--- config.mk ---
export PLATFORM = asap7
export DESIGN_NAME = dmem_agent
export DESIGN_NICKNAME = d
export VERILOG_FILES = /design/src/rtl/CorePack.sv /design/src/rtl/dmem_align.sv /design/src/rtl/dmem_agent.sv
export SDC_FILE = /design/constraint.sdc
export NUM_CORES = 1
export LEC_CHECK = 0
export BUFFER_PORTS_ARGS = -buffer_cell BUFx2_ASAP7_75t_R
export CAP_MARGIN = 5
export CORE_MARGIN = 1
export CORE_UTILIZATION = 51
export CORNER = BC
export CTS_BUF_LIST = BUFx2_ASAP7_75t_R BUFx4_ASAP7_75t_R BUFx8_ASAP7_75t_R
export DETAILED_ROUTE_END_ITERATION = 8
export GPL_TIMING_DRIVEN = 0
export PLACE_DENSITY_LB_ADDON = 0.2
export REMOVE_ABC_BUFFERS = 1
export SLEW_MARGIN = 10
export SYNTH_ARGS = -nofsm -noshare
export SYNTH_HDL_FRONTEND = slang
export SYNTH_SLANG_ARGS = --single-unit
--- constraint.sdc ---
# times in ps, capacitances in fF
create_clock -name clk -period 740 [get_ports clk]
set_input_delay 111 -clock clk [delete_from_list [all_inputs] [get_ports clk]]
set_output_delay 111 -clock clk [all_outputs]
set_load 0.5 [all_outputs]
--- src/rtl/CorePack.sv ---
// Shared core types: memory-op encoding, data-memory agent states and helpers.
package CorePack;

  typedef enum logic [2:0] {
    MEM_NO = 3'd0,
    MEM_B  = 3'd1,
    MEM_H  = 3'd2,
    MEM_W  = 3'd3,
    MEM_D  = 3'd4,
    MEM_UB = 3'd5,
    MEM_UH = 3'd6,
    MEM_UW = 3'd7
  } mem_op_enum;

  typedef enum logic [2:0] {
    DMEM_IDLE  = 3'd0,
    DMEM_REQ0  = 3'd1,
    DMEM_WAIT0 = 3'd2,
    DMEM_REQ1  = 3'd3,
    DMEM_WAIT1 = 3'd4,
    DMEM_RESP  = 3'd5
  } dmem_state_enum;

  // Access size in bytes; MEM_NO reports 1 but never reaches memory.
  function automatic logic [3:0] mem_size(input mem_op_enum op);
    case (op)
      MEM_H, MEM_UH: mem_size = 4'd2;
      MEM_W, MEM_UW: mem_size = 4'd4;
      MEM_D:         mem_size = 4'd8;
      default:       mem_size = 4'd1;
    endcase
  endfunction

endpackage

--- src/rtl/dmem_align.sv ---
// Byte-lane alignment for the data-memory agent: store masks/data per beat,
// split detection, and load-result extraction with sign/zero extension.
module dmem_align
  import CorePack::*;
(
  input  mem_op_enum  op_i,
  input  logic [2:0]  offset_i,
  input  logic [63:0] wdata_i,
  input  logic [63:0] rbuf0_i,
  input  logic [63:0] rbuf1_i,
  output logic [7:0]  mask0_o,
  output logic [7:0]  mask1_o,
  output logic [63:0] wdata0_o,
  output logic [63:0] wdata1_o,
  output logic        split_o,
  output logic [63:0] rdata_o
);

  logic [3:0]   size;
  logic [15:0]  base_mask;
  logic [15:0]  mask0_wide;
  logic [15:0]  mask1_wide;
  logic [5:0]   bit_shift;
  logic [127:0] pair;
  logic [63:0]  raw;

  // Masks, shifted store data and split flag for both beats.
  always_comb begin
    size       = mem_size(op_i);
    base_mask  = (16'd1 << size) - 16'd1;
    mask0_wide = base_mask << offset_i;
    mask1_wide = base_mask >> (4'd8 - {1'b0, offset_i});
    mask0_o    = mask0_wide[7:0];
    mask1_o    = mask1_wide[7:0];
    split_o    = ({1'b0, offset_i} + size) > 4'd8;
    bit_shift  = {offset_i, 3'b000};
    wdata0_o   = wdata_i << bit_shift;
    // A zero offset never splits; avoid relying on a full-width shift.
    wdata1_o   = (offset_i == 3'd0) ? '0 : wdata_i >> (7'd64 - {1'b0, bit_shift});
  end

  // Load result: realign the two captured beats, then truncate and extend.
  always_comb begin
    pair = {rbuf1_i, rbuf0_i} >> bit_shift;
    raw  = pair[63:0];
    case (op_i)
      MEM_B:   rdata_o = {{56{raw[7]}}, raw[7:0]};
      MEM_H:   rdata_o = {{48{raw[15]}}, raw[15:0]};
      MEM_W:   rdata_o = {{32{raw[31]}}, raw[31:0]};
      MEM_D:   rdata_o = raw;
      MEM_UB:  rdata_o = {56'd0, raw[7:0]};
      MEM_UH:  rdata_o = {48'd0, raw[15:0]};
      MEM_UW:  rdata_o = {32'd0, raw[31:0]};
      default: rdata_o = '0;
    endcase
  end

endmodule

--- src/rtl/dmem_agent.sv ---
// Data-memory responder: accepts one core load/store, issues one or two
// aligned 64-bit memory beats, and returns an extended load result.
module dmem_agent
  import CorePack::*;
#(
  parameter int unsigned XLEN = 64
) (
  input  logic            clk,
  input  logic            rstn,
  input  logic            req_valid,
  output logic            req_ready,
  input  logic            req_we,
  input  mem_op_enum      req_op,
  input  logic [XLEN-1:0] req_addr,
  input  logic [XLEN-1:0] req_wdata,
  output logic            resp_valid,
  output logic [XLEN-1:0] resp_rdata,
  output logic            mem_req_valid,
  input  logic            mem_req_ready,
  output logic            mem_we,
  output logic [XLEN-1:0] mem_addr,
  output logic [XLEN-1:0] mem_wdata,
  output logic [7:0]      mem_wmask,
  input  logic            mem_resp_valid,
  input  logic [XLEN-1:0] mem_rdata
);

  dmem_state_enum  state_q;
  mem_op_enum      op_q;
  logic            we_q;
  logic [XLEN-1:0] addr_q;
  logic [XLEN-1:0] wdata_q;
  logic [XLEN-1:0] rbuf0_q;
  logic [XLEN-1:0] rbuf1_q;

  logic [7:0]      mask0;
  logic [7:0]      mask1;
  logic [XLEN-1:0] wdata0;
  logic [XLEN-1:0] wdata1;
  logic            split;
  logic [XLEN-1:0] load_data;

  logic            in_req;
  logic            beat1;
  logic [XLEN-1:0] beat_base;

  dmem_align u_align (
    .op_i     (op_q),
    .offset_i (addr_q[2:0]),
    .wdata_i  (wdata_q),
    .rbuf0_i  (rbuf0_q),
    .rbuf1_i  (rbuf1_q),
    .mask0_o  (mask0),
    .mask1_o  (mask1),
    .wdata0_o (wdata0),
    .wdata1_o (wdata1),
    .split_o  (split),
    .rdata_o  (load_data)
  );

  // Transaction FSM: latch request, run up to two beats, pulse response.
  always_ff @(posedge clk or negedge rstn) begin
    if (!rstn) begin
      state_q <= DMEM_IDLE;
      op_q    <= MEM_NO;
      we_q    <= 1'b0;
      addr_q  <= '0;
      wdata_q <= '0;
      rbuf0_q <= '0;
      rbuf1_q <= '0;
    end else begin
      case (state_q)
        DMEM_IDLE: begin
          if (req_valid) begin
            op_q    <= req_op;
            we_q    <= req_we;
            addr_q  <= req_addr;
            wdata_q <= req_wdata;
            if (req_op == MEM_NO) state_q <= DMEM_RESP;
            else                  state_q <= DMEM_REQ0;
          end
        end
        DMEM_REQ0: if (mem_req_ready) state_q <= DMEM_WAIT0;
        DMEM_WAIT0: begin
          if (mem_resp_valid) begin
            rbuf0_q <= mem_rdata;
            if (split) state_q <= DMEM_REQ1;
            else       state_q <= DMEM_RESP;
          end
        end
        DMEM_REQ1: if (mem_req_ready) state_q <= DMEM_WAIT1;
        DMEM_WAIT1: begin
          if (mem_resp_valid) begin
            rbuf1_q <= mem_rdata;
            state_q <= DMEM_RESP;
          end
        end
        DMEM_RESP: state_q <= DMEM_IDLE;
        default:   state_q <= DMEM_IDLE;
      endcase
    end
  end

  // Outputs decode only flops, so they are glitch-free and reset to idle values.
  always_comb begin
    in_req        = (state_q == DMEM_REQ0) || (state_q == DMEM_REQ1);
    beat1         = (state_q == DMEM_REQ1);
    beat_base     = {addr_q[XLEN-1:3], 3'b000};
    req_ready     = (state_q == DMEM_IDLE);
    resp_valid    = (state_q == DMEM_RESP);
    resp_rdata    = (resp_valid && !we_q) ? load_data : '0;
    mem_req_valid = in_req;
    mem_we        = in_req && we_q;
    mem_addr      = '0;
    mem_wmask     = '0;
    mem_wdata     = '0;
    if (in_req) begin
      // Second beat wraps modulo 2^XLEN by plain addition.
      mem_addr = beat1 ? beat_base + XLEN'(8) : beat_base;
      if (we_q) begin
        mem_wmask = beat1 ? mask1 : mask0;
        mem_wdata = beat1 ? wdata1 : wdata0;
      end
    end
  end

endmodule

==> impl_metrics.csv, run 1 <==
group,metric,value,unit
placement,portBuffers,401,
sta,layout_min_cycle_time,678,ps
synthesis,synth_ff_type,"DFFASRHQNx1",
worst_setup_path,r2r_slack,388,ps
worst_setup_path,cp-end-kind,"output port",
power,p_clk_share,9.2,%
route,ant_nets,0,
worst_setup_path,critical_path_class,"reg -> out",
synthesis,netlist.area_leader.share,32.2,%
clock_network,clkTransAtPathRegs,11,ps
sta,finalCritPeriodShare,91.6,%
floorplan,start_util,51.6,%
sta,fin_skew,3.65,ps
clock_network,postCtsSetupBuffers,0,
synthesis,synth_area_leaders,"DFFASRHQNx1 32%, AO21x1 12%, NOR2x1 9.1%",
power,power.switching,2.14,mW
floorplan,design.core.area,581,um2
sta,finalHoldViolCount,0,
power,power_density,14400,nW/um2
power,p_int,2.92,mW
outcome,outcome,"finished, final reports clean",
clock_network,ctsResizeCount,0,
final_layout,finalInstanceArea,351,um2
global_route,grt_pass1_vias,22747,
final_layout,area_growth,17.0,%
sta,drv_slew,0,
worst_setup_path,worstPathArrival,567,ps
synthesis,syn-cell-area,300,um2
sta,whs,39.2,ps
final_layout,finalNetCount,3168,
worst_setup_path,critPathRequiredTime,629,ps
placement,place_congestion,0.581,
route,drcViolationCount,0,
final_layout,finalNonFillerCells,3165,
floorplan,io_pins,405,
worst_setup_path,timing.rr.start,"state_q[1]",
route,via_count,25662,
placement,preCtsSetupSlack,143,ps
worst_setup_path,path_max_fanout,48,
synthesis,synth.distinct_cells,39,
floorplan,die_area,690,um2
route,drt_first_pass_iters,4,
sta,rsz0062_at_grt,"false",
global_route,grt_usage,14.0,%
synthesis,syn_area_per_cell,0.123,um2
power,p_seq_share,25.4,%
route,routed_wl,8.38,mm
power,comb_power_share,65.4,%
worst_setup_path,start_kind,"flop",
global_route,globalRouteOverflowTotal,0,
synthesis,synth_common_cells,"423 x AO21x1, 311 x NOR2x1, 255 x DFFASRHQNx1",
clock_network,cts_tree,"done",
power,p_leak,199,nW
floorplan,die_x,26.3,um
clock_network,ctsHoldBuffers,0,
power,swShare,42.3,%
clock_network,clockBufferDepth,3,
power,ir_drop,4.37,mV
worst_setup_path,reg2reg_depth,6,
global_route,grt_max_degree,86,
hold_path,hp-class,"in -> async",
clock_network,cts_buffers,34,
route,drtIter0Drc,701,
placement,post_dp_cell_area,342,um2
worst_setup_path,r2r_end,"rbuf0_q[32]",
floorplan,die_height,26.3,um
placement,dp_hpwl,6.01,mm
clock_network,clock_latency,64,ps
route,wl_per_cell,2.65,um
synthesis,yosysMostFrequentCell,"AO21x1",
synthesis,synthArstFlopShare,100,%
sta,worst_slack,61.9,ps
sta,setup_violations,0,
synthesis,synth_cells,2447,
sta,fmax,1470,MHz
placement,dp.cells,3106,
clock_network,clockRootBuffer,"BUFx8",
final_layout,antenna_cells,0,
final_layout,drive_gt1_share,38.3,%
sta,tightest_slew,225,ps
route,vias_per_cell,8.11,
synthesis,synth_seq_cells,255,
synthesis,ys_seq_area_share,32.2,%
floorplan,num_rows,89,
synthesis,synth_top_area_cell,"DFFASRHQNx1",
clock_network,htree_levels,2,
synthesis,yosysWarningCount,1,
flow_run,drv_cap,0,
sta,slew_headroom,29.8,%
clock_network,cts.sinks,255,
global_route,grt_first_pass_wirelength,12.6,mm
worst max-delay path, cell delays in order, from the launching register on:
cell	delay (ps)
DFFASRHQNx1	85
BUFx12f	28
BUFx12f	18
INVx3	24
BUFx16f	30
BUFx16f	25
AO21x1	30
AOI22x1	14
AND5x1	59
AO21x1	87
OA21x2	37
BUFx2	14
how the worst max path moves through the flow:
stage               startpoint        endpoint  slack [ps]
global route         addr_q[1]  resp_rdata[58]          50
detailed placement   addr_q[0]  resp_rdata[36]         143
global placement     addr_q[1]   mem_wdata[11]       -1591
CTS                  addr_q[0]  resp_rdata[36]          74
floorplan            addr_q[1]  resp_rdata[32]        -990
finish               addr_q[0]  resp_rdata[58]          62
placed cells by master (no fill, tap or decap), types with 15 or more instances in the layout:
master	n
BUFx8	40
OR5x1	24
AND2x2	229
OA21x2	121
XOR2x2	40
AOI21x1	72
AND3x1	37
OAI22x1	15
OAI21x1	18
INVx1	112
AO32x1	34
BUFx2	409
DFFASRHQNx1	255
AO21x1	423
NOR2x1	311
NAND2x1	107
OR2x2	47
TIEHIx1	255
OR3x1	80
OR4x1	35
AO22x1	45
OA211x2	164
BUFx16f	18
registers in the layout, summed over array words and instances, names as in the netlist:
name,cells
op_q,3
we_q,1
wdata_q,64
addr_q,64
rbuf1_q,56
rbuf0_q,64
state_q,3
kinds of logic (layout without fill, tap and decap cells):
family,Yosys count,after routing,share of synthesized area [%]
buf+inv,342,626,7.22
compound gates,925,925,32.1
other cells,2,258,0.0291
xor+xnor,46,46,2.46
flops,255,255,32.2
simple gates,876,876,26.0
fa+ha+maj,1,1,0.0437
power groups by stage:
stage,clock network [mW],logic (mW),registers (mW)
after floorplan,0,3.05,1.38
after global placement,0,3.42,1.45
after detailed placement,0,3.26,1.29
after CTS,0.468,3.27,1.28
after global routing,0.486,3.43,1.31
final,0.465,3.31,1.29
layout make-up:
| type | count | area [um2] |
|---|---|---|
| Clock buffer | 49 | 7.65 |
| Sequential cell | 255 | 96.7 |
| Tap cell | 178 | 5.19 |
| Clock inverter | 7 | 0.496 |
| Multi-Input combinational cell | 1848 | 182 |
| Tie cell | 258 | 11.3 |
| Fill cell | 3135 | 230 |
| Inverter | 117 | 5.22 |
| Timing Repair Buffer | 453 | 42.7 |
stage by stage:
step / util (%) / power [mW] / TNS (ps)
floorplan: - / 4.43 / -120285
global placement: 56.6 / 4.86 / -188317
detailed placement: 58.9 / 4.56 / 0
CTS: 60.3 / 5.03 / 0
global route: 60.4 / 5.22 / 0
finish: 60.4 / 5.06 / 0
layer usage:
layer / share of wire, % / wire (um) / track usage [%]
M2: 35 / 2920 / 32.2
M3: 47 / 3910 / 27.3
M4: 14 / 1150 / 5.14
M5: 4.7 / 393 / 4.25
M6: 0.048 / 4 / 0.0719
M7: 0 / 0 / 0
No activity file was read; power rests on OpenSTA's default activity.
==> inputs of run 2 (changes only) <==
--- a/config.mk
+++ b/config.mk
@@ -5,6 +5,7 @@
 export SDC_FILE = /design/constraint.sdc
 export NUM_CORES = 1
 export LEC_CHECK = 0
+export ABC_AREA = 1
 export BUFFER_PORTS_ARGS = -buffer_cell BUFx2_ASAP7_75t_R
 export CAP_MARGIN = 5
 export CORE_MARGIN = 1
==> constraint.sdc (replaced) <==
# times in ps, capacitances in fF
create_clock -name clk -period 870 [get_ports clk]
set_input_delay 130.5 -clock clk [delete_from_list [all_inputs] [get_ports clk]]
set_output_delay 130.5 -clock clk [all_outputs]
set_load 0.5 [all_outputs]
==> run 2 against run 1 <==
Effect of this change: non-clock buffer count is 7 higher; flip-flop and latch count unchanged; synthesized cell count increased by 21%; final cell count up 18%; critical endpoint is now mem_wdata[3]; clock skew rose by 0.73 ps; combinational power decreased by 14%.
==> impl_metrics.csv, run 2 <==
group,metric,value,unit
outcome,outcome,"finished, final reports clean",
power,power_density,10700,nW/um2
synthesis,synth_cells,2955,
clock_network,clockRootBuffer,"BUFx8",
worst_setup_path,worstPathArrival,546,ps
sta,drv_slew,0,
route,wl_m4,1.22,mm
hold_path,hp-class,"reg -> reg",
clock_network,clkTransAtPathRegs,12,ps
final_layout,finalNonFillerCells,3745,
placement,portBuffers,401,
clock_network,clock_latency,64,ps
synthesis,synth_common_cells,"446 x AO21x1, 436 x NOR2x1, 423 x NAND2x1",
worst_setup_path,critPathRequiredTime,740,ps
sta,slew_headroom,15.5,%
power,ir_drop,3.69,mV
synthesis,yosysWarningCount,1,
final_layout,fill_cells,3723,
hold_path,hold_depth,2,
clock_network,cts_buffers,34,
route,wl_per_cell,2.58,um
final_layout,reg_top3,"addr_q: 64 flops, rbuf0_q: 64 flops, wdata_q: 64 flops",
hold_path,min_from,"rbuf0_q[5]",
clock_network,ctsHoldBuffers,0,
worst_setup_path,critical_path_class,"reg -> out",
synthesis,netlist.area_leader.share,28.6,%
route,wirelength_m2,3.32,mm
global_route,globalRouteOverflowTotal,0,
clock_network,cts.sinks,255,
sta,tns,0,ps
power,p_leak,220,nW
worst_setup_path,path_max_fanout,78,
clock_network,clockBufferDepth,3,
floorplan,num_rows,95,
route,drt_first_pass_iters,4,
worst_setup_path,r2r_slack,402,ps
worst_setup_path,cp-end-kind,"output port",
clock_network,postCtsSetupBuffers,0,
clock_network,cts_tree,"done",
synthesis,synth_ff_type,"DFFASRHQNx1",
sta,finalCritPeriodShare,77.8,%
floorplan,start_util,51.3,%
synthesis,yosysMostFrequentCell,"AO21x1",
placement,dp_hpwl,7.02,mm
global_route,grt_max_degree,80,
sta,finalHoldViolCount,0,
synthesis,synthArstFlopShare,100,%
synthesis,ys_seq_area_share,28.6,%
synthesis,synth_area_leaders,"DFFASRHQNx1 29%, AO21x1 12%, NOR2x1 11%",
worst_setup_path,timing.rr.start,"addr_q[1]",
final_layout,layout_commonest_cell,"AO21x1",
synthesis,synth_top_area_cell,"DFFASRHQNx1",
global_route,grt_pass1_vias,26410,
global_route,grt_usage,14.8,%
hold_path,holdPathEnd,"rbuf0_q[5]",
worst_setup_path,reg2reg_depth,9,
route,drtIter0Drc,532,
floorplan,die_x,27.7,um
placement,place_congestion,0.595,
floorplan,design.core.area,659,um2
route,ant_nets,0,
placement,dp.cells,3688,
global_route,grt_first_pass_wirelength,14.5,mm
flow_run,drv_cap,0,
final_layout,drive_gt1_share,26.1,%
floorplan,io_pins,405,
clock_network,ctsResizeCount,0,
synthesis,syn_area_per_cell,0.114,um2
sta,fin_skew,4.38,ps
sta,layout_min_cycle_time,677,ps
final_layout,final_core_util,59.6,%
final_layout,area_growth,16.3,%
route,routed_wl,9.67,mm
sta,rsz0062_at_grt,"false",
worst_setup_path,r2r_end,"state_q[1]",
sta,tightest_slew,270,ps
final_layout,final_cell_mix,"446 x AO21x1, 436 x NOR2x1, 420 x NAND2x1",
sta,whs,48.2,ps
final_layout,finalNetCount,3687,
final_layout,finalInstanceArea,393,um2
synthesis,syn-cell-area,338,um2
route,dr_wl_m3,4.70,mm
sta,setup_violations,0,
floorplan,die_area,770,um2
synthesis,synth_seq_cells,255,
route,drcViolationCount,0,
floorplan,die_height,27.7,um
clock_network,htree_levels,2,
worst_setup_path,start_kind,"flop",
placement,post_dp_cell_area,385,um2
route,vias_per_cell,7.71,
sta,fmax,1480,MHz
route,via_count,28890,
synthesis,synth.distinct_cells,36,
final_layout,antenna_cells,0,
[run 2: cells by family (layout without fill, tap and decap cells)]
kind of cell | count (synthesis) | after routing | share of synthesized area [%]
and+or+nand+nor | 1148 | 1148 | 30.3
AOI/OAI and AO/OA | 1056 | 1056 | 32.4
buffers and inverters | 491 | 787 | 8.50
DFF | 255 | 255 | 28.6
xor gates and xnor gates | 3 | 3 | 0.142
other | 2 | 258 | 0.0259
[run 2: how the worst max path moves through the flow]
stage	start	end	slack [ps]	depth (start not counted)
after detailed placement	addr_q[1]	mem_wmask[0]	280	10
after global routing	addr_q[1]	mem_wdata[3]	173	10
after floorplan	addr_q[0]	mem_wdata[55]	-743	8
final	addr_q[1]	mem_wdata[3]	193	10
after global placement	addr_q[0]	mem_wdata[2]	-1159	9
after CTS	addr_q[1]	mem_wmask[0]	213	10
[run 2: report_power, final]
part | internal, mW | total [mW] | switching [mW]
combinational | 1.25 | 2.85 | 1.60
clock | 0.223 | 0.397 | 0.174
sequential | 0.732 | 0.959 | 0.226
total | 2.21 | 4.21 | 2.00
[run 2: area by class of cell]
class,count,area [um2],share of cell area [%]
Clock buffer,52,7.77,1.98
Tap cell,238,6.94,1.77
Sequential cell,255,96.7,24.6
Timing Repair Buffer,460,45.4,11.5
Clock inverter,5,0.350,0.0890
Tie cell,258,11.3,2.87
Multi-Input combinational cell,2207,213,54.1
Inverter,270,12.1,3.07
[run 2: worst max-delay path, stage by stage (launching register included)]
cell         delay (ps)
DFFASRHQNx1          64
INVx5                29
BUFx16f              34
NAND2x1              44
NAND2x2              67
INVx2                94
NOR2x1               25
AO21x1               25
NAND2x1              12
AOI21x1              12
BUFx2                15
[run 2: layer usage]
layer	track usage, %	part of all wire, %
M2	34.3	34
M4	3.73	13
M6	0	0.021
M3	30.2	49
M5	3.87	4.5
M7	0	0
[run 2: per-stage QoR]
step | setup slack, ps | power, mW
floorplan | -743 | 3.57
global placement | -1159 | 4.07
detailed placement | 280 | 3.78
CTS | 213 | 4.18
global route | 173 | 4.34
finish | 193 | 4.21
